File: src/rtl/tinytpu_pkg.sv
// tinytpu shared types and width helpers.
// Used by the serial MMU and its MAC cells.
package tinytpu_pkg;

  typedef enum logic [1:0] {
    IDLE,
    LOAD,
    COMPUTE,
    DRAIN
  } state_t;

  localparam int DEF_D_W       = 8;
  localparam int DEF_N         = 2;
  localparam int DEF_ACC_GUARD = 3;

  function automatic int clog2(input int v);
    int r;
    r = 0;
    for (int i = 0; i < 31; i++)
      if ((1 << i) < v) r = i + 1;
    return r;
  endfunction

  function automatic int acc_w(
    input int d_w,
    input int n,
    input int guard
  );
    return 2 * d_w + clog2(n) + guard;
  endfunction

  localparam int DEF_ACC_W =
    acc_w(DEF_D_W, DEF_N, DEF_ACC_GUARD);

endpackage

File: src/rtl/tinytpu_mac_cell.sv
// One multiply-accumulate cell of the tinytpu array.
// Holds a single ACC_W accumulator.
module tinytpu_mac_cell
  import tinytpu_pkg::*;
#(
  parameter int D_W    = DEF_D_W,
  parameter int ACC_W  = DEF_ACC_W,
  parameter int SIGNED = 1
) (
  input  logic             clk,
  input  logic             rst_n,
  input  logic             clr,
  input  logic             en,
  input  logic             clear_add,
  input  logic [D_W-1:0]   a,
  input  logic [D_W-1:0]   b,
  output logic [ACC_W-1:0] acc
);

  logic             sa;
  logic             sb;
  logic             sp;
  logic [2*D_W-1:0] xa;
  logic [2*D_W-1:0] xb;
  logic [2*D_W-1:0] prod;
  logic [ACC_W-1:0] addend;
  logic [ACC_W-1:0] base;

  // low 2*D_W bits of the widened product are
  // exact for both signed and unsigned operands
  assign sa = (SIGNED != 0) & a[D_W-1];
  assign sb = (SIGNED != 0) & b[D_W-1];
  assign xa = {{D_W{sa}}, a};
  assign xb = {{D_W{sb}}, b};
  assign prod = xa * xb;
  assign sp = (SIGNED != 0) & prod[2*D_W-1];
  assign addend = {{(ACC_W-2*D_W){sp}}, prod};
  assign base = clear_add ? '0 : acc;

  always_ff @(posedge clk or negedge rst_n) begin
    if (!rst_n)
      acc <= '0;
    else if (clr)
      acc <= '0;
    else if (en)
      acc <= base + addend;
  end

endmodule

File: src/rtl/tinytpu_serial_mmu.sv
// Bit-serial N x N matrix multiply engine.
// Serial X/Y load, parallel MAC, handshaked Z drain.
module tinytpu_serial_mmu
  import tinytpu_pkg::*;
#(
  parameter int D_W       = DEF_D_W,
  parameter int N         = DEF_N,
  parameter int SIGNED    = 1,
  parameter int ACC_GUARD = DEF_ACC_GUARD
) (
  input  logic clk,
  input  logic rst_n,
  input  logic x_in,
  input  logic y_in,
  input  logic load_en,
  input  logic init,
  input  logic acc_mode,
  output logic z_out,
  output logic z_valid,
  input  logic z_ready,
  output logic busy,
  output logic done
);

  localparam int ACC_W = acc_w(D_W, N, ACC_GUARD);
  localparam int L     = N * N * D_W;
  localparam int M     = N * N * ACC_W;
  localparam int CW    = clog2(M + 1);
  localparam int KW    = clog2(N);

  localparam logic [CW-1:0] L_LAST = CW'(L - 1);
  localparam logic [CW-1:0] K_LAST = CW'(N - 1);
  localparam logic [CW-1:0] M_LAST = CW'(M - 1);

  state_t           state;
  state_t           state_nxt;
  logic [CW-1:0]    cnt;
  logic [L-1:0]     x_sr;
  logic [L-1:0]     y_sr;
  logic             acc_mode_q;
  logic             shift_en;
  logic             load_last;
  logic             k_last;
  logic             z_acc;
  logic             z_last;
  logic             cell_en;
  logic             clear_add;
  logic [KW-1:0]    k;
  logic [M-1:0]     z_flat;
  logic [D_W-1:0]   x_el  [N][N];
  logic [D_W-1:0]   y_el  [N][N];
  logic [ACC_W-1:0] acc_q [N][N];

  assign shift_en  = load_en &&
                     (state == IDLE || state == LOAD);
  assign load_last = state == LOAD && load_en &&
                     cnt == L_LAST;
  assign k_last    = state == COMPUTE && cnt == K_LAST;
  assign z_acc     = state == DRAIN && z_ready;
  assign z_last    = z_acc && cnt == M_LAST;
  assign cell_en   = state == COMPUTE && !init;
  assign clear_add = cnt == '0 && !acc_mode_q;
  assign k         = cnt[KW-1:0];

  always_ff @(posedge clk or negedge rst_n) begin
    if (!rst_n)
      state <= IDLE;
    else
      state <= state_nxt;
  end

  always_comb begin
    state_nxt = state;
    case (state)
      IDLE:    if (load_en) state_nxt = LOAD;
      LOAD:    if (load_last) state_nxt = COMPUTE;
      COMPUTE: if (k_last) state_nxt = DRAIN;
      DRAIN:   if (z_last) state_nxt = IDLE;
      default: state_nxt = IDLE;
    endcase
    if (init) state_nxt = IDLE;
  end

  always_comb begin
    z_valid = state == DRAIN;
    busy    = state != IDLE;
    done    = z_last && !init;
    z_out   = 1'b0;
    if (state == DRAIN) z_out = z_flat[M_LAST - cnt];
  end

  // one counter serves load bits, k, and drain bits
  always_ff @(posedge clk or negedge rst_n) begin
    if (!rst_n) begin
      cnt        <= '0;
      x_sr       <= '0;
      y_sr       <= '0;
      acc_mode_q <= 1'b0;
    end else if (init) begin
      cnt        <= '0;
      x_sr       <= '0;
      y_sr       <= '0;
      acc_mode_q <= 1'b0;
    end else begin
      if (shift_en) begin
        x_sr <= {x_sr[L-2:0], x_in};
        y_sr <= {y_sr[L-2:0], y_in};
      end
      if (load_last) acc_mode_q <= acc_mode;
      if (load_last || k_last || z_last)
        cnt <= '0;
      else if (shift_en || state == COMPUTE || z_acc)
        cnt <= cnt + CW'(1);
    end
  end

  for (genvar e = 0; e < N * N; e++) begin : g_el
    assign x_el[e/N][e%N] = x_sr[L-1-e*D_W -: D_W];
    assign y_el[e/N][e%N] = y_sr[L-1-e*D_W -: D_W];
    assign z_flat[M-1-e*ACC_W -: ACC_W] =
      acc_q[e/N][e%N];
  end

  for (genvar i = 0; i < N; i++) begin : g_row
    for (genvar j = 0; j < N; j++) begin : g_col
      tinytpu_mac_cell #(
        .D_W    (D_W),
        .ACC_W  (ACC_W),
        .SIGNED (SIGNED)
      ) u_cell (
        .clk       (clk),
        .rst_n     (rst_n),
        .clr       (init),
        .en        (cell_en),
        .clear_add (clear_add),
        .a         (x_el[i][k]),
        .b         (y_el[k][j]),
        .acc       (acc_q[i][j])
      );
    end
  end

endmodule

File: config.mk
export PLATFORM = asap7
export DESIGN_NAME = tinytpu_serial_mmu
export DESIGN_NICKNAME = d
export VERILOG_FILES = /design/src/rtl/tinytpu_pkg.sv /design/src/rtl/tinytpu_mac_cell.sv /design/src/rtl/tinytpu_serial_mmu.sv
export SDC_FILE = /design/constraint.sdc
export NUM_CORES = 1
export LEC_CHECK = 0
export BUFFER_PORTS_ARGS = -buffer_cell BUFx2_ASAP7_75t_R
export CAP_MARGIN = 10
export CORE_UTILIZATION = 40
export CORNER = BC
export CTS_CLUSTER_DIAMETER = 25
export DETAILED_ROUTE_END_ITERATION = 10
export SYNTH_ARGS = -nofsm -noshare
export SYNTH_HDL_FRONTEND = slang
export SYNTH_SLANG_ARGS = --single-unit
export TNS_END_PERCENT = 20
File: constraint.sdc
# times in ps, capacitances in fF
create_clock -name clk -period 1845 [get_ports clk]
set_input_delay 92.25 -clock clk [delete_from_list [all_inputs] [get_ports clk]]
set_output_delay 92.25 -clock clk [all_outputs]
set_load 5 [all_outputs]
File: asap7_excerpts/config.mk
# Excerpt of asap7/config.mk
# A value set with ?= is a default, which the design's own settings replace.
export DONT_USE_CELLS          = *x1p*_ASAP7* *xp*_ASAP7*
export DONT_USE_CELLS          += SDF* ICG*
export MIN_ROUTING_LAYER       ?= M2
export MIN_CLK_ROUTING_LAYER   ?= M4
export MAX_ROUTING_LAYER       ?= M7
File: asap7_excerpts/tech.lef
# Excerpt of asap7/lef/asap7_tech_1x_201209.lef
LAYER M1
  TYPE ROUTING ;
  DIRECTION VERTICAL ;
  PITCH 0.036 ;
  WIDTH 0.018 ;
END M1
LAYER M2
  TYPE ROUTING ;
  DIRECTION HORIZONTAL ;
  WIDTH 0.018 ;
  PITCH 0.045 0.036 ;
END M2
LAYER M3
  TYPE ROUTING ;
  DIRECTION VERTICAL ;
  PITCH 0.036 ;
  WIDTH 0.018 ;
END M3
LAYER M4
  TYPE ROUTING ;
  DIRECTION HORIZONTAL ;
  PITCH 0.048 ;
  WIDTH 0.024 ;
END M4
LAYER M5
  TYPE ROUTING ;
  DIRECTION VERTICAL ;
  PITCH 0.048 ;
  WIDTH 0.024 ;
END M5
LAYER M6
  TYPE ROUTING ;
  DIRECTION HORIZONTAL ;
  PITCH 0.064 ;
  WIDTH 0.032 ;
END M6
LAYER M7
  TYPE ROUTING ;
  DIRECTION VERTICAL ;
  PITCH 0.064 ;
  WIDTH 0.032 ;
  TYPE ROUTING ;
  DIRECTION VERTICAL ;
END M7
# Excerpt of asap7/lef/asap7sc7p5t_28_R_1x_220121a.lef
SITE asap7sc7p5t
  CLASS CORE ;
  SIZE 0.054 BY 0.270 ;
END asap7sc7p5t
File: asap7_excerpts/setRC.tcl
# Excerpt of asap7/setRC.tcl
# kohm/um and fF/um, for estimates until the routed wires are extracted.
set_layer_rc -layer M2 -resistance 4.62311E-02 -capacitance 1.84542E-01
set_layer_rc -layer M3 -resistance 3.63251E-02 -capacitance 1.53955E-01
set_layer_rc -layer M4 -resistance 2.03083E-02 -capacitance 1.89434E-01
set_layer_rc -layer M5 -resistance 1.93005E-02 -capacitance 1.71593E-01
set_layer_rc -layer M6 -resistance 1.18619E-02 -capacitance 1.76146E-01
set_layer_rc -layer M7 -resistance 1.25311E-02 -capacitance 1.47030E-01
set_wire_rc -signal -resistance 3.23151E-02 -capacitance 1.73323E-01
set_wire_rc -clock -resistance 5.13971E-02 -capacitance 1.44549E-01
File: asap7_excerpts/cells.lib
/* Excerpt of the cell library that the flow read, with its values unchanged. Cells: for some kinds
   of gate, the type with the most instances after synthesis of the first run. It also covers part
   of the worst setup path after layout of the first run. Some of that path's arcs have their delay
   table, with only the index points near the path's slews and loads. Where several tables fit an
   arc's edges, the slowest sets its delay; tables that set no delay on this path are left out. All
   files have the units and conditions of the first. Other cells, attributes and tables are omitted.
   */
/* asap7/lib/NLDM/asap7sc7p5t_AO_RVT_FF_nldm_211120.lib.gz */
library (asap7sc7p5t_AO_RVT_FF_nldm_211120) {
  delay_model : table_lookup;
  capacitive_load_unit (1,ff);
  leakage_power_unit : "1pW";
  time_unit : "1ps";
  voltage_unit : "1V";
  nom_temperature : 0;
  nom_voltage : 0.77;
  operating_conditions (PVT_0P77V_0C) {
    process : 1;
    temperature : 0;
    voltage : 0.77;
  }
  lu_table_template (delay_template_7x7_x1) {
    variable_1 : input_net_transition;
    variable_2 : total_output_net_capacitance;
  }
  cell (AO22x1_ASAP7_75t_R) {
    area : 0.13122;
    pin (Y) {
      direction : output;
      function : "(A1 * A2) + (B1 * B2)";
      timing () {
        related_pin : "B1";
        timing_sense : positive_unate;
        timing_type : combinational;
        when : "(!A1 * A2 * B2)";
        cell_rise (delay_template_7x7_x1) {
          index_1 ("5, 10");
          index_2 ("0.72, 1.44, 2.88, 5.76");
          values ( \
            "15.0232, 17.5319, 21.8635, 29.7533", \
            "15.9356, 18.4395, 22.7721, 30.6604" \
          );
        }
      }
    }
    pin (A1) {
      direction : input;
      capacitance : 0.415121;
    }
    pin (A2) {
      direction : input;
      capacitance : 0.451093;
    }
    pin (B1) {
      direction : input;
      capacitance : 0.439486;
    }
    pin (B2) {
      direction : input;
      capacitance : 0.466129;
    }
  }
}
/* asap7/lib/NLDM/asap7sc7p5t_INVBUF_RVT_FF_nldm_220122.lib.gz */
library (asap7sc7p5t_INVBUF_RVT_FF_nldm_211120) {
  lu_table_template (delay_template_7x7_x1) {
    variable_1 : input_net_transition;
    variable_2 : total_output_net_capacitance;
  }
  cell (INVx1_ASAP7_75t_R) {
    area : 0.04374;
    leakage_power () {
      value : 32.6162;
    }
    pin (Y) {
      direction : output;
      function : "!A";
      timing () {
        related_pin : "A";
        timing_sense : negative_unate;
        timing_type : combinational;
        cell_rise (delay_template_7x7_x1) {
          index_1 ("5, 10");
          index_2 ("2.88, 5.76, 11.52");
          values ( \
            "10.9386, 18.4988, 33.611", \
            "12.5882, 20.1878, 35.2695" \
          );
        }
      }
    }
    pin (A) {
      direction : input;
      capacitance : 0.683716;
    }
  }
}
/* asap7/lib/NLDM/asap7sc7p5t_SIMPLE_RVT_FF_nldm_211120.lib.gz */
library (asap7sc7p5t_SIMPLE_RVT_FF_nldm_250407) {
  lu_table_template (delay_template_7x7) {
    variable_1 : input_net_transition;
    variable_2 : total_output_net_capacitance;
  }
  cell (AND2x2_ASAP7_75t_R) {
    area : 0.08748;
    cell_leakage_power : 91.3895;
    leakage_power () {
      value : 91.3895;
    }
    pin (Y) {
      direction : output;
      function : "(A * B)";
    }
    pin (A) {
      direction : input;
      capacitance : 0.565527;
    }
    pin (B) {
      direction : input;
      capacitance : 0.577011;
    }
  }
  cell (FAx1_ASAP7_75t_R) {
    area : 0.20412;
    pin (CON) {
      direction : output;
      function : "(!A * !B) + (!A * !CI) + (!B * !CI)";
      timing () {
        related_pin : "CI";
        timing_sense : negative_unate;
        timing_type : combinational;
        when : "(A * !B)";
        cell_fall (delay_template_7x7) {
          index_1 ("20, 40");
          index_2 ("0.72, 1.44, 2.88");
          values ( \
            "15.3452, 18.5059, 24.4997", \
            "19.2568, 23.4233, 30.4684" \
          );
        }
      }
    }
    pin (SN) {
      direction : output;
      function : "(A * B * !CI) + (A * !B * CI) + (!A * B * CI) + (!A * !B * !CI)";
    }
    pin (A) {
      direction : input;
      capacitance : 2.04328;
    }
    pin (B) {
      direction : input;
      capacitance : 2.24198;
    }
    pin (CI) {
      direction : input;
      capacitance : 1.65129;
    }
  }
  cell (NAND2x1_ASAP7_75t_R) {
    area : 0.08748;
    cell_leakage_power : 73.0228;
    leakage_power () {
      value : 73.0228;
    }
    pin (Y) {
      direction : output;
      function : "(!A) + (!B)";
    }
    pin (A) {
      direction : input;
      capacitance : 1.07898;
    }
    pin (B) {
      direction : input;
      capacitance : 1.08055;
    }
  }
  cell (NOR2x1_ASAP7_75t_R) {
    area : 0.08748;
    pin (Y) {
      direction : output;
      function : "(!A * !B)";
      timing () {
        related_pin : "A";
        timing_sense : negative_unate;
        timing_type : combinational;
        cell_fall (delay_template_7x7) {
          index_1 ("80, 160");
          index_2 ("2.88, 5.76, 11.52");
          values ( \
            "28.4973, 39.1519, 55.9191", \
            "37.3514, 51.4132, 73.4674" \
          );
        }
      }
    }
    pin (A) {
      direction : input;
      capacitance : 1.08944;
    }
    pin (B) {
      direction : input;
      capacitance : 1.10419;
    }
  }
  cell (OR3x1_ASAP7_75t_R) {
    area : 0.08748;
    pin (Y) {
      direction : output;
      function : "(A) + (B) + (C)";
      timing () {
        related_pin : "C";
        timing_sense : positive_unate;
        timing_type : combinational;
        cell_fall (delay_template_7x7) {
          index_1 ("5, 10, 20");
          index_2 ("0.72, 1.44");
          values ( \
            "19.7481, 22.3152", \
            "20.6325, 23.1986", \
            "22.3352, 24.8895" \
          );
        }
      }
    }
    pin (A) {
      direction : input;
      capacitance : 0.653695;
    }
    pin (B) {
      direction : input;
      capacitance : 0.613187;
    }
    pin (C) {
      direction : input;
      capacitance : 0.646268;
    }
  }
  cell (XNOR2x2_ASAP7_75t_R) {
    area : 0.16038;
    pin (Y) {
      direction : output;
      function : "(A * B) + (!A * !B)";
      timing () {
        related_pin : "B";
        timing_sense : negative_unate;
        timing_type : combinational;
        when : "!A";
        cell_fall (delay_template_7x7) {
          index_1 ("5, 10, 20");
          index_2 ("1.44, 2.88, 5.76");
          values ( \
            "24.56, 27.1547, 31.4057", \
            "25.7601, 28.3497, 32.6001", \
            "27.6704, 30.2613, 34.5213" \
          );
        }
      }
    }
    pin (A) {
      direction : input;
      capacitance : 1.08224;
    }
    pin (B) {
      direction : input;
      capacitance : 1.01434;
    }
  }
}
/* asap7/lib/NLDM/asap7sc7p5t_SEQ_RVT_FF_nldm_220123.lib */
library (asap7sc7p5t_SEQ_RVT_FF_nldm_220123) {
  lu_table_template (delay_template_7x7) {
    variable_1 : input_net_transition;
    variable_2 : total_output_net_capacitance;
  }
  cell (DFFASRHQNx1_ASAP7_75t_R) {
    area : 0.37908;
    pin (QN) {
      direction : output;
      function : "IQN";
      timing () {
        related_pin : "CLK";
        timing_sense : non_unate;
        timing_type : rising_edge;
        cell_fall (delay_template_7x7) {
          index_1 ("10, 20");
          index_2 ("0.72, 1.44, 2.88");
          values ( \
            "38.0546, 41.9779, 48.2945", \
            "40.8568, 44.7739, 51.0991" \
          );
        }
      }
    }
    pin (CLK) {
      direction : input;
      capacitance : 0.503152;
    }
    pin (D) {
      direction : input;
      capacitance : 0.623429;
    }
    pin (RESETN) {
      direction : input;
      capacitance : 0.802909;
    }
    pin (SETN) {
      direction : input;
      capacitance : 1.16446;
    }
    ff (IQN,IQNN) {
      clear : "!SETN";
      clocked_on : "CLK";
      next_state : "!D";
      preset : "!RESETN";
    }
  }
}
# ---- After elaboration in Yosys (flattened, before gate mapping)
# Cells that the tools add are included.
dict set report classes {
  addsub 6
  multipliers 4
  magnitude_cmp 2
  n_eq_ne 10
  mux 39
  bitwise 1
  n_reduce_logical 24
}
# operator count
set op_table {}
lappend op_table {{2-to-1 mux 20 bit} 12}
lappend op_table {{2-to-1 mux 32 bit} 4}
lappend op_table {{adder 20 bit} 4}
lappend op_table {{multiplier 8 x 8 -> 16 bit} 4}
lappend op_table {{2-to-1 mux 16 bit} 3}
lappend op_table {{2-to-1 mux 8 bit} 6}
lappend op_table {{2-to-1 mux 7 bit} 3}
lappend op_table {{2-to-1 mux 2 bit} 5}
lappend op_table {{logical AND 1 bit} 9}
lappend op_table {{inequality test 3 bit, second input constant} 3}
lappend op_table {{less-than comparator 7 x 8 -> 1 bit, second input constant} 1}
lappend op_table {{case mux 2 bit (4 select lines)} 1}
lappend op_table {{nonzero test 2 bit} 4}
lappend op_table {{adder 7 x 1 -> 7 bit, second input constant} 1}
lappend op_table {{binary-select mux 1 bit (select 7 bit)} 1}
lappend op_table {{== test 7 x 1 -> 1 bit, second input constant} 1}
lappend op_table {{== test 7 x 5 -> 1 bit, second input constant} 1}
lappend op_table {{== test 7 bit, second input constant} 1}
lappend op_table {{zero test 7 bit} 1}
lappend op_table {{subtractor 7 bit, first input constant} 1}
lappend op_table {{logical OR 1 bit} 5}
lappend op_table {{== test 2 bit, second input constant} 2}
lappend op_table {{2-to-1 mux 1 bit} 4}
lappend op_table {{AND reduction 4 bit} 1}
lappend op_table {{7 further kinds} 8}
dict set report word_totals {
  register_bits 154
  in_bits 8
  out_inout_bits 4
  wordCells 95
}

# ---- Logic depth before layout (Yosys ltp)
# Gate-level depths: netlist of the first run.
dict set report logic_depth {
  depth_word 8
  mapped_depth 35
}

# ---- Modules after synthesis
# Synthesis of the first run repeated with hierarchy kept, for this count alone.
dict set report unflattened {
  hier_cells 3054
  area_unflattened_um2 366.527
}
# module n_inst cells_per_inst area_per_inst_um2
set modules_own_cells {}
lappend modules_own_cells {{tinytpu_mac_cell (g_row[1].g_col[0].u_cell ...)} 2 623 74.066}
lappend modules_own_cells {{tinytpu_mac_cell (g_row[0].g_col[0].u_cell)} 1 621 72.929}
lappend modules_own_cells {{tinytpu_mac_cell (g_row[0].g_col[1].u_cell)} 1 621 72.915}
lappend modules_own_cells {tinytpu_serial_mmu 1 566 72.550}

# ---- Worst setup path before layout of the first run
# No wires, ideal clock.
dict set report synth_timing {
  path_type {reg2reg}
  startpoint {register cnt[0]}
  endpoint {register g_row[0].g_col[0].u_cell.acc[19]}
  setup_time_ps 5.7
  arrival_ps 827.2
  slack_ps 1012.1
  path_stages_with_launch 34
  path_buffers 7
  synth_period_minus_slack_ps 832.9
  cell_sequence {DFFASRHQNx1 BUFx6f BUFx2 BUFx2 BUFx2 BUFx2 BUFx2 AND2x2 AO21x1 BUFx2 OR2x2 XNOR2x2 FAx1 XNOR2x2 XNOR2x2 OR3x1 INVx1 FAx1 INVx1 FAx1 AO221x1 OAI21x1 AO32x1 OA211x2 AOI21x1 AO211x2 AO22x1 MAJx2 MAJx2 INVx1 OR5x1 OA21x2 OR3x1 AO32x1}
}
dict set report synth_between {
  elab_chain_cells 8
  elab_cells_between_ends 14
  cone_classes {1 x add/sub; 1 x mul; 9 x mux; 1 x bitwise; 2 x reduce/logical}
}
# element line
set synth_rtl {}
lappend synth_rtl {{start: declaration} tinytpu_serial_mmu.sv:37} ;# logic [CW-1:0] cnt;
lappend synth_rtl {{start signal: assignment} tinytpu_serial_mmu.sv:113} ;# cnt <= cnt + CW'(1);
lappend synth_rtl {{inverter 1 -> 2 bit (implied by the code)} {tinytpu_serial_mmu.sv:136, tinytpu_serial_mmu.sv:137}}
lappend synth_rtl {{2-to-1 mux 8 bit (implied by the code) or 2-to-1 mux 16 bit (tied branches) (3 in series)} -}
lappend synth_rtl {{multiplier 8 x 8 -> 16 bit} tinytpu_mac_cell.sv:35} ;# assign prod = xa * xb;
lappend synth_rtl {{adder 20 bit (*)} tinytpu_mac_cell.sv:46} ;# acc <= base + addend;
lappend synth_rtl {{2-to-1 mux 20 bit (*)} tinytpu_mac_cell.sv:45} ;# else if (en)
lappend synth_rtl {{2-to-1 mux 20 bit (*)} tinytpu_mac_cell.sv:43} ;# else if (clr)
lappend synth_rtl {{end signal: assignment} tinytpu_mac_cell.sv:46}
lappend synth_rtl {{end: declaration} tinytpu_mac_cell.sv:17} ;# output logic [ACC_W-1:0] acc
# Every way passes the cells marked *; elsewhere a longest branch is shown, timed or not. The select of a mux whose other input is x is not followed.
# A chain may end at the register's enable or synchronous reset.

# ---- Worst setup path in the final report of the first run
# Same ends and word-level chain as after synthesis.

# ---- Use of the excerpt's cells after synthesis of the first run
# lib_cell count area_um2
set synth_cells_by_type {}
lappend synth_cells_by_type {INVx1 413 18.065}
lappend synth_cells_by_type {AND2x2 208 18.196}
lappend synth_cells_by_type {NAND2x1 204 17.846}
lappend synth_cells_by_type {FAx1 198 40.416}
lappend synth_cells_by_type {XNOR2x2 190 30.472}
lappend synth_cells_by_type {DFFASRHQNx1 154 58.378}
lappend synth_cells_by_type {NOR2x1 125 10.935}
lappend synth_cells_by_type {OR3x1 55 4.811}
lappend synth_cells_by_type {AO22x1 16 2.100}
lappend synth_cells_by_type {{types not in the excerpt (36)} 1073 117.398}
lappend synth_cells_by_type {total 2636 318.617}

# ---- Slew, load and delay along the final worst setup path of the first run
# Extracted parasitics: loads include the wires, and delays are computed at the effective capacitance, not at the whole load.
dict set report layout_launch {
  path_type {reg2reg}
  launch_clk_at_ps 62.5
}
# lib_cell pins edges wire_delay_in_ps in_slew_ps fanout load_cap_fF arc_delay_ps t_out_ps
set layout_path_arcs {}
lappend layout_path_arcs {DFFASRHQNx1 {CLK -> QN} {rise -> fall} 0.0 11.3 1 0.71 38.4 100.9}
lappend layout_path_arcs {BUFx3 {A -> Y} {fall -> fall} 0.0 14.0 59 53.86 29.8 130.7}
lappend layout_path_arcs {INVx4 {A -> Y} {fall -> rise} 14.9 114.7 59 58.75 59.7 205.3}
lappend layout_path_arcs {AO21x1 {A2 -> Y} {rise -> rise} 34.9 163.6 21 21.95 79.5 319.7}
lappend layout_path_arcs {NOR2x1 {A -> Y} {rise -> fall} 7.0 144.8 12 9.61 62.5 389.2}
lappend layout_path_arcs {AND3x1 {A -> Y} {fall -> fall} 1.4 84.2 1 2.11 26.1 416.7}
lappend layout_path_arcs {FAx1 {A -> SN} {fall -> fall} 0.1 14.5 2 2.31 48.9 465.7}
lappend layout_path_arcs {XNOR2x2 {A -> Y} {fall -> rise} 0.2 49.4 2 2.39 29.2 495.1}
lappend layout_path_arcs {XNOR2x2 {B -> Y} {rise -> fall} 0.3 12.7 2 1.45 26.3 521.7}
lappend layout_path_arcs {OR3x1 {C -> Y} {fall -> fall} 0.1 9.1 1 0.72 20.5 542.2}
lappend layout_path_arcs {INVx1 {A -> Y} {fall -> rise} 0.1 9.4 2 2.94 12.4 554.7}
lappend layout_path_arcs {FAx1 {CI -> CON} {rise -> fall} 0.3 20.2 2 2.11 21.3 576.3}
lappend layout_path_arcs {{[... 4 more ...]} - - - - - - - -}
lappend layout_path_arcs {AO32x1 {B2 -> Y} {fall -> fall} 0.0 10.0 2 1.70 25.5 741.5}
lappend layout_path_arcs {OA211x2 {B -> Y} {fall -> fall} 0.1 15.4 1 1.37 28.7 770.3}
lappend layout_path_arcs {AOI21x1 {B -> Y} {fall -> rise} 0.1 10.9 3 2.71 14.5 784.9}
lappend layout_path_arcs {AO211x2 {A1 -> Y} {rise -> rise} 0.2 34.4 2 1.08 28.0 813.0}
lappend layout_path_arcs {AO22x1 {B1 -> Y} {rise -> rise} 0.1 8.7 2 2.56 21.5 834.6}
lappend layout_path_arcs {MAJx2 {C -> Y} {rise -> rise} 0.2 20.1 1 1.17 19.7 854.4}
lappend layout_path_arcs {MAJx2 {C -> Y} {rise -> rise} 0.1 8.6 2 1.59 18.1 872.7}
lappend layout_path_arcs {INVx1 {A -> Y} {rise -> fall} 0.2 9.8 5 4.72 15.3 888.2}
lappend layout_path_arcs {OR5x1 {D -> Y} {fall -> fall} 0.3 26.2 1 0.77 34.7 923.2}
lappend layout_path_arcs {OA21x2 {B -> Y} {fall -> fall} 0.1 12.1 2 2.48 16.2 939.4}
lappend layout_path_arcs {OR3x1 {C -> Y} {fall -> fall} 0.3 11.0 1 0.56 20.2 960.0}
lappend layout_path_arcs {AO32x1 {A2 -> Y} {fall -> fall} 0.0 9.5 1 0.68 21.1 981.1}
dict set report layout_path_end {
  arrival_ps 981.2
  t_required_ps 1903.5
  slack_ps 922.3
}

==> results of run 1 <==
synthesized netlist by cell type, types with 51 or more instances:
master and number:
AND2x2 208, AND3x1 63, AO21x1 146, BUFx2 152
DFFASRHQNx1 154, FAx1 198, INVx1 413, MAJx2 75
NAND2x1 204, NOR2x1 125, OA211x2 140, OA21x2 64
OR2x2 79, OR3x1 55, XNOR2x2 190, XOR2x2 51
cell families (layout without fill, tap and decap cells):
kind of cell,count (synthesis),count (layout),synth area share
AND/OR/NAND/NOR,802,802,0.226
AO/OA/AOI/OAI,589,589,0.216
buffers and inverters,576,472,0.0948
adder cells (fa/ha/maj),273,273,0.158
XOR/XNOR,241,241,0.121
flip-flops,154,154,0.183
other,1,154,0.000137
sequential cells by signal, indices dropped and copies added (netlist names):
register / count
x_el: 32
g_row.g_col.u_cell.acc: 80
cnt: 7
state: 2
y_el: 32
acc_mode_q: 1
cells in the final DEF (no fill, tap or decap), types with 4 or more instances in the layout:
master / n
FAx1: 198
BUFx2: 11
AO221x1: 28
OR2x2: 79
MAJx2: 75
OR3x1: 55
OA211x2: 140
INVx1: 413
AO21x1: 145
INVx5: 4
BUFx3: 11
OA21x2: 64
XOR2x2: 51
DFFASRHQNx1: 154
AOI211x1: 8
AOI21x1: 38
AND4x1: 14
XNOR2x2: 190
AND3x1: 63
OAI22x1: 42
TIEHIx1: 154
AO22x1: 16
NAND3x1: 7
AO211x2: 7
AO32x1: 26
OAI21x1: 40
NOR2x1: 125
OA22x2: 12
AND2x2: 208
OA222x2: 6
NOR3x1: 5
OR4x1: 27
BUFx16f: 17
NAND2x1: 202
OA31x2: 4
OR5x1: 10
cell type report:
cell class / count / area, sq um / share of cell area
clock inverters: 10 / 1.39 / 0.00418
clock buffers: 22 / 6.20 / 0.0187
repair buffers: 24 / 2.30 / 0.00696
flip-flops and latches: 154 / 58.4 / 0.176
multi-input cells: 1905 / 230 / 0.695
tie cells: 154 / 6.74 / 0.0203
inverters: 416 / 18.3 / 0.0553
well taps: 261 / 7.61 / 0.0230
metal layers:
metal,GRT usage,up-vias,routed length [um]
M7,0.000121,-,0
M6,0,0,0
M5,0.0110,2,57
M4,0.0175,82,599
M3,0.200,1265,3730
M2,0.228,13404,2750
M1,-,8153,-
path summary, 6_finish.rpt:
kind                                                          to  slack, ps  cells after the start
worst max register to register  g_row[0].g_col[0].u_cell.acc[19]        922                     27
max in group asynchronous                                y_el[9]       1624                      3
worst min-delay path            g_row[0].g_col[0].u_cell.acc[17]         38                      1
worst min register to register   g_row[0].g_col[0].u_cell.acc[8]         39                      1
min in group clk                 g_row[0].g_col[0].u_cell.acc[8]         39                      1
worst max-delay path            g_row[0].g_col[0].u_cell.acc[19]        922                     27
through the flow:
step | hold slack (ps) | cells | setup WS (ps)
floorplan | 37.3 | 2789 | 1012
global placement | 38.3 | 2913 | 941
detailed placement | 38.8 | 2914 | 930
CTS | 36.4 | 2946 | 929
global route | 38.2 | 2946 | 888
finish | 38.0 | 2946 | 922
critical path, delay by kind of cell, from the launching register on:
kind                       cells  cell delay, ps
AOI/OAI and AO/OA             10             279
xor gates and xnor gates       2              55
adders and majority gates      5             188
buffers and inverters          5             132
DFF                            1              38
and+or+nand+nor                5             164
power breakdown:
| part | total (mW) | internal, mW | switching, mW |
|---|---|---|---|
| Combinational | 1.16 | 0.556 | 0.601 |
| Sequential | 0.0871 | 0.0801 | 0.00706 |
| Clock | 0.164 | 0.0998 | 0.0642 |
| Total | 1.41 | 0.736 | 0.672 |
==> impl_table.tex, run 1 <==
\begin{tabular}{lr}
\hline
Metric & Value \\
\hline
\multicolumn{2}{l}{\textbf{Synthesis}} \\
Synthesized area per cell & roughly 0.12 sq um \\
Most common flop cell mapped by yosys & DFFASRHQNx1 \\
Share of flip-flops with an asynchronous set or reset after synthesis & 1.00 \\
Dominant cells by area after synthesis & DFFASRHQNx1, FAx1, XNOR2x2, AND2x2, INVx1 \\
Yosys cell types & 45 \\
Top cell type's share of synthesized area & 0.183 \\
Library cell occupying the most area in the post-synthesis netlist & DFFASRHQNx1 \\
Netlist area before placement & around 320 sq um \\
Cell count after synthesis & about 2,600 \\
Post-synthesis register bit count & approximately 150 \\
Fraction of the yosys area taken by sequential cells & 0.183 \\
Warning count from the yosys run & 1 \\
\multicolumn{2}{l}{\textbf{Timing}} \\
Setup repair after global routing missed its margin & false \\
Number of endpoints with negative hold slack in the final report & 0 \\
Fin. max-slew vios & 17 \\
Worst-case clock skew & between 10 and 15 ps \\
Summed negative setup slack over all endpoints & 0 ps \\
Fmax achieved & 1080 MHz \\
Tcrit/Tclk final & 0.500 \\
Slew of the pin with the lowest slew margin & between 300 and 400 ps \\
Relative slew slack & -0.0181 \\
Final min period & between 900 and 1000 ps \\
Setup violation total in the final timing report & 0 \\
\multicolumn{2}{l}{\textbf{Clock tree}} \\
CTS tree & built \\
Count of hold-fix buffers inserted at cts & 0 \\
Buffer count from post-CTS setup fixing & 0 \\
Buffer levels on the longest clock path & 2 \\
Clock Sink Count & $\sim$150 \\
Number of H-tree levels & 4 \\
Resized Gates After CTS & 0 \\
Number of buffers created by CTS & 17 \\
CTS root buf & BUFx8 \\
Clk pin slew, worst setup/hold paths & between 10 and 15 ps \\
Latest clock arrival within the worst-skew pair & 67 ps \\
\multicolumn{2}{l}{\textbf{Run}} \\
MaxCap Viol Count & 0 \\
\multicolumn{2}{l}{\textbf{Final layout}} \\
Fraction of final layout cells sized beyond drive strength 1 & 0.337 \\
Area grow syn2layout & 3.90\% \\
Utilization after layout & 0.418 \\
Ant diodes & 0 \\
Fillers & 3,977 \\
Final non-filler cell area & between 300 and 400 sq um \\
Number of nets in the layout & 2,878 \\
\multicolumn{2}{l}{\textbf{Global route}} \\
Wire length of the first global-routing pass & 11,200 um \\
Via count of the first global-routing pass & 21,114 \\
Sum of overflow across all layers after global routing & 0 \\
GRT Resource Usage Total & 0.0943 \\
Maximum number of pins on one net before global-route repair & $\sim$120 \\
\multicolumn{2}{l}{\textbf{Setup path}} \\
Crit Path Category & reg2reg \\
Largest driver fanout on the critical path & slightly below 60 \\
Crit path launch & cnt[0] \\
Required time worst endpoint & between 1500 and 2000 ps \\
CP Data Arrival Time & 981 ps \\
Startpoint kind of the worst setup timing path & flip-flop \\
Critical path endpoint category & flip-flop \\
Cell at the slowest stage of the critical path & FAx1 \\
Startpoint of the most critical register-to-register path & cnt[0] \\
Delay of the slowest cell on the worst path & about 80 ps \\
\multicolumn{2}{l}{\textbf{Pwr}} \\
Maximum vdd ir drop & between 0.001 and 0.0015 V \\
Cell Pwr Density & $\sim$4300 nW/um\^{}2 \\
Total chip power & roughly 1.4 mW \\
P\_leak & about 210 nW \\
\multicolumn{2}{l}{\textbf{Floorplanning}} \\
Die Span X & between 30 and 40 um \\
I/O pin count & 12 \\
Starting utilization of the core area & 0.403 \\
Core Rows & 104 \\
Placeable core region & 792 sq um \\
Die Span Y & approximately 30 um \\
Full die area & approximately 910 sq um \\
\multicolumn{2}{l}{\textbf{Placement}} \\
Instance area at placement & between 300 and 400 sq um \\
Number of buffer cells added on primary ports & 11 \\
Dpl hpwl & 5220 um \\
Final weighted congestion in routability-driven placement & about 0.57 \\
\multicolumn{2}{l}{\textbf{Route}} \\
DRT Wirelength & around 7100 um \\
DRC & 0 \\
Count of nets left with antenna violations after detail routing & 0 \\
Total vias in the final route & roughly 23,000 \\
Via-to-Cell Ratio & 7.78 \\
Starting DRT DRC Count & between 600 and 700 \\
Routed WL per cell & approximately 2.4 um \\
First drt pass iteration count & 4 \\
\multicolumn{2}{l}{\textbf{Status}} \\
Failing checks & max-slew violations \\
Run status & complete, but fails checks \\
\multicolumn{2}{l}{\textbf{Worst hold path}} \\
Worst Hold Class & in2async \\
\hline
\end{tabular}
Note: power is estimated with default switching activity, not from simulation.
==> inputs of run 2 (changes only) <==
==> constraint.sdc (replaced) <==
# times in ps, capacitances in fF
create_clock -name clk -period 772 [get_ports clk]
set_input_delay 38.6 -clock clk [delete_from_list [all_inputs] [get_ports clk]]
set_output_delay 38.6 -clock clk [all_outputs]
set_load 5 [all_outputs]
==> run 2 against run 1 <==
  * The run now ends clean
  * Sequential cell count unchanged
  * Total power grew 140%
  * Clock power is 140% higher
  * Wire length grew 0.52%
  * First-iteration DRC count up 0.78%
  * Hold slack worse by 36 ps
  * Non-clock buffer count is 77 higher
  * Combinational power up 140%
  * Final cell count increased by 2.6%
  * Largest cell class unchanged
==> impl_table.tex, run 2 (synthesized netlist as in run 1, its figures left out) <==
\begin{tabular}{lr}
\hline
Metric & Value \\
\hline
\multicolumn{2}{l}{\textbf{Placement}} \\
Final weighted congestion in routability-driven placement & 0.625 (was 0.574) \\
Instance area at placement & 328 sq um (was 323 sq um) \\
Number of buffer cells added on primary ports & 11 (unchanged) \\
Dpl hpwl & 5460 um (was 5220 um) \\
Worst slack at placement & 0.821 ps (was 930 ps) \\
\multicolumn{2}{l}{\textbf{Timing}} \\
Number of endpoints with negative hold slack in the final report & 0 (unchanged) \\
Final WS setup & 20.2 ps (was 922 ps) \\
Tcrit/Tclk final & 0.974 (was 0.500) \\
Setup violation total in the final timing report & 0 (unchanged) \\
Fmax achieved & 1330 MHz (was 1080 MHz) \\
Relative slew slack & 0.197 (was -0.0181) \\
Final min period & 752 ps (was 923 ps) \\
Fin. max-slew vios & 0 (was 17) \\
Final hold slack & 2.23 ps (was 38.0 ps) \\
Worst-case clock skew & 8.94 ps (was 10.2 ps) \\
Setup repair after global routing missed its margin & true (was false) \\
Slew of the pin with the lowest slew margin & 257 ps (was 326 ps) \\
\multicolumn{2}{l}{\textbf{Pwr}} \\
Total chip power & 3.43 mW (was 1.41 mW) \\
Switching power total & 1.60 mW (was 0.672 mW) \\
Sequential Power Share & 0.059 (was 0.062) \\
Clock share of power & 0.117 (about the same) \\
Fraction of power spent switching nets & 0.467 (was 0.477) \\
Cell-internal power & 1.83 mW (was 0.736 mW) \\
Relative contribution of combinational cells to total power & 0.824 (was 0.822) \\
Cell Pwr Density & 10,100 nW/um\^{}2 (was 4250 nW/um\^{}2) \\
Maximum vdd ir drop & 0.00341 V (was 0.00143 V) \\
P\_leak & 220 nW (was 214 nW) \\
\multicolumn{2}{l}{\textbf{Clock tree}} \\
Clk pin slew, worst setup/hold paths & 11 ps (was 12 ps) \\
Clock Sink Count & 154 (unchanged) \\
CTS tree & built (unchanged) \\
Buffer levels on the longest clock path & 2 (unchanged) \\
CTS root buf & BUFx8 (unchanged) \\
Number of buffers created by CTS & 17 (unchanged) \\
Number of H-tree levels & 4 (unchanged) \\
Latest clock arrival within the worst-skew pair & 66 ps (was 67 ps) \\
\multicolumn{2}{l}{\textbf{Floorplanning}} \\
Core Rows & 104 (unchanged) \\
Die Span Y & 30.2 um (unchanged) \\
Full die area & 913 sq um (unchanged) \\
Die Span X & 30.2 um (unchanged) \\
Starting utilization of the core area & 0.403 (unchanged) \\
Placeable core region & 792 sq um (unchanged) \\
I/O pin count & 12 (unchanged) \\
\multicolumn{2}{l}{\textbf{Final layout}} \\
Number of flip-flops under the largest register name & 80 (unchanged) \\
Area grow syn2layout & 6.14\% (was 3.90\%) \\
Top register by number of flip-flops & g\_row.g\_col.u\_cell.acc (unchanged) \\
Most frequent cells in the layout & INVx1, AND2x2, NAND2x1 (unchanged) \\
Most common cell after layout, fill and taps aside & INVx1 (unchanged) \\
Ant diodes & 0 (unchanged) \\
Fillers & 4,018 (was 3,977) \\
Number of nets in the layout & 2,955 (was 2,878) \\
Final non-filler cell area & 338 sq um (was 331 sq um) \\
Fraction of final layout cells sized beyond drive strength 1 & 0.358 (was 0.337) \\
\multicolumn{2}{l}{\textbf{Setup path}} \\
Startpoint kind of the worst setup timing path & flip-flop (unchanged) \\
Required time worst endpoint & 818 ps (was 1904 ps) \\
Reg2reg path depth & 24 (was 27) \\
CP Data Arrival Time & 798 ps (was 981 ps) \\
Crit Path Category & reg2reg (unchanged) \\
Largest driver fanout on the critical path & 34 (was 59) \\
Critical path endpoint category & flip-flop (unchanged) \\
\multicolumn{2}{l}{\textbf{Route}} \\
DRC & 0 (unchanged) \\
Routed WL per cell & 2.37 um (was 2.42 um) \\
Total vias in the final route & 22,956 (was 22,906) \\
DRT Wirelength & 7170 um (was 7130 um) \\
Via-to-Cell Ratio & 7.59 (was 7.78) \\
Starting DRT DRC Count & 643 (was 638) \\
First drt pass iteration count & 4 (unchanged) \\
Length of routed wiring on M2 & 2840 um (was 2750 um) \\
Amount of wire on M4 after detailed routing & 552 um (was 599 um) \\
Uppermost signal routing layer after detailed routing & M7 \\
Count of nets left with antenna violations after detail routing & 0 (unchanged) \\
Total M3 wirelength after detailed routing & 3670 um (was 3730 um) \\
\multicolumn{2}{l}{\textbf{Global route}} \\
Maximum number of pins on one net before global-route repair & 88 (was 119) \\
Via count of the first global-routing pass & 21,045 (was 21,114) \\
Sum of overflow across all layers after global routing & 0 (unchanged) \\
Wire length of the first global-routing pass & 11,200 um (about the same) \\
GRT Resource Usage Total & 0.0944 (was 0.0943) \\
\multicolumn{2}{l}{\textbf{Status}} \\
Run status & finished clean (was complete, but fails checks) \\
\multicolumn{2}{l}{\textbf{Run}} \\
MaxCap Viol Count & 0 (unchanged) \\
\multicolumn{2}{l}{\textbf{Worst hold path}} \\
Worst Hold Class & in2async (unchanged) \\
\hline
\end{tabular}
## run 2: cell types whose count changed in the layout (fill, tap and decap cells not counted), sizes merged
cell | previous run | this run
BUF | 46 | 124
INV | 424 | 423
## run 2: what timing repair did
action | CTS | global route
endpoints found under the hold margin | 3 | 0
setup buffers | 2 | 17
hold buffers | 5 | 0
endpoints found under the setup margin | 3 | 10
cloned | 0 | 0
pin swaps | 1 | 11
gates resized for setup | 0 | 2
## run 2: routing by layer
| layer | vias to the layer above | global-route usage |
|---|---|---|
| M6 | 2 | 0 |
| M1 | 8309 | - |
| M5 | 4 | 0.0149 |
| M2 | 13432 | 0.234 |
| M7 | - | 0 |
| M3 | 1138 | 0.195 |
| M4 | 71 | 0.0141 |
## run 2: area by class of cell
class / count / area (sq um) / area share
multi-input cells: 1905 / 230 / 0.681
flip-flops and latches: 154 / 58.4 / 0.173
inverters: 416 / 18.3 / 0.0542
repair buffers: 101 / 9.08 / 0.0269
well taps: 261 / 7.61 / 0.0225
tie cells: 154 / 6.74 / 0.0199
clock buffers: 23 / 6.53 / 0.0193
clock inverters: 9 / 1.28 / 0.00379
## run 2: stage by stage
step	std cells	setup TNS (ps)	utilization
final	3023	0	0.427
after global routing	3023	-5.27	0.427
after CTS	3006	-4.90	0.425
after detailed placement	2967	0	0.415
after global placement	2967	0	0.415
after floorplan	2789	-2.94	-
## run 2: worst paths after layout
kind / start / end / slack [ps]
worst min-delay path: rst_n / g_row[0].g_col[0].u_cell.acc[18] / 2
min in group clk: acc_mode / acc_mode_q / 9
worst max register to register: cnt[0] / g_row[0].g_col[1].u_cell.acc[19] / 20
max in group asynchronous: rst_n / y_el[26] / 638
worst max-delay path: cnt[0] / g_row[0].g_col[1].u_cell.acc[19] / 20
worst min register to register: g_row[1].g_col[1].u_cell.acc[4] / g_row[1].g_col[1].u_cell.acc[4] / 40
## run 2: worst max-delay path, stage by stage, from the launching register on
cell and delay [ps]:
DFFASRHQNx1 52, INVx4 31, BUFx6f 24, AOI21x1 31, NAND2x1 29, FAx1 52
FAx1 36, INVx1 17, FAx1 31, INVx1 15, FAx1 85, XOR2x2 42
XNOR2x2 28, MAJx2 23, MAJx2 22, MAJx2 21, MAJx2 21, AND2x2 16
OA21x2 19, MAJx2 21, MAJx2 24, OR5x1 32, OA21x2 14, XNOR2x2 20
AO22x1 15
## run 2: power by group through the flow
| stage | clock, mW | sequential [mW] | combinational, mW |
|---|---|---|---|
| after detailed placement | 0 | 0.207 | 2.77 |
| after global placement | 0 | 0.207 | 2.75 |
| after CTS | 0.406 | 0.203 | 2.78 |
| after floorplan | 0 | 0.204 | 2.55 |
| after global routing | 0.415 | 0.204 | 2.94 |
| final | 0.400 | 0.203 | 2.82 |
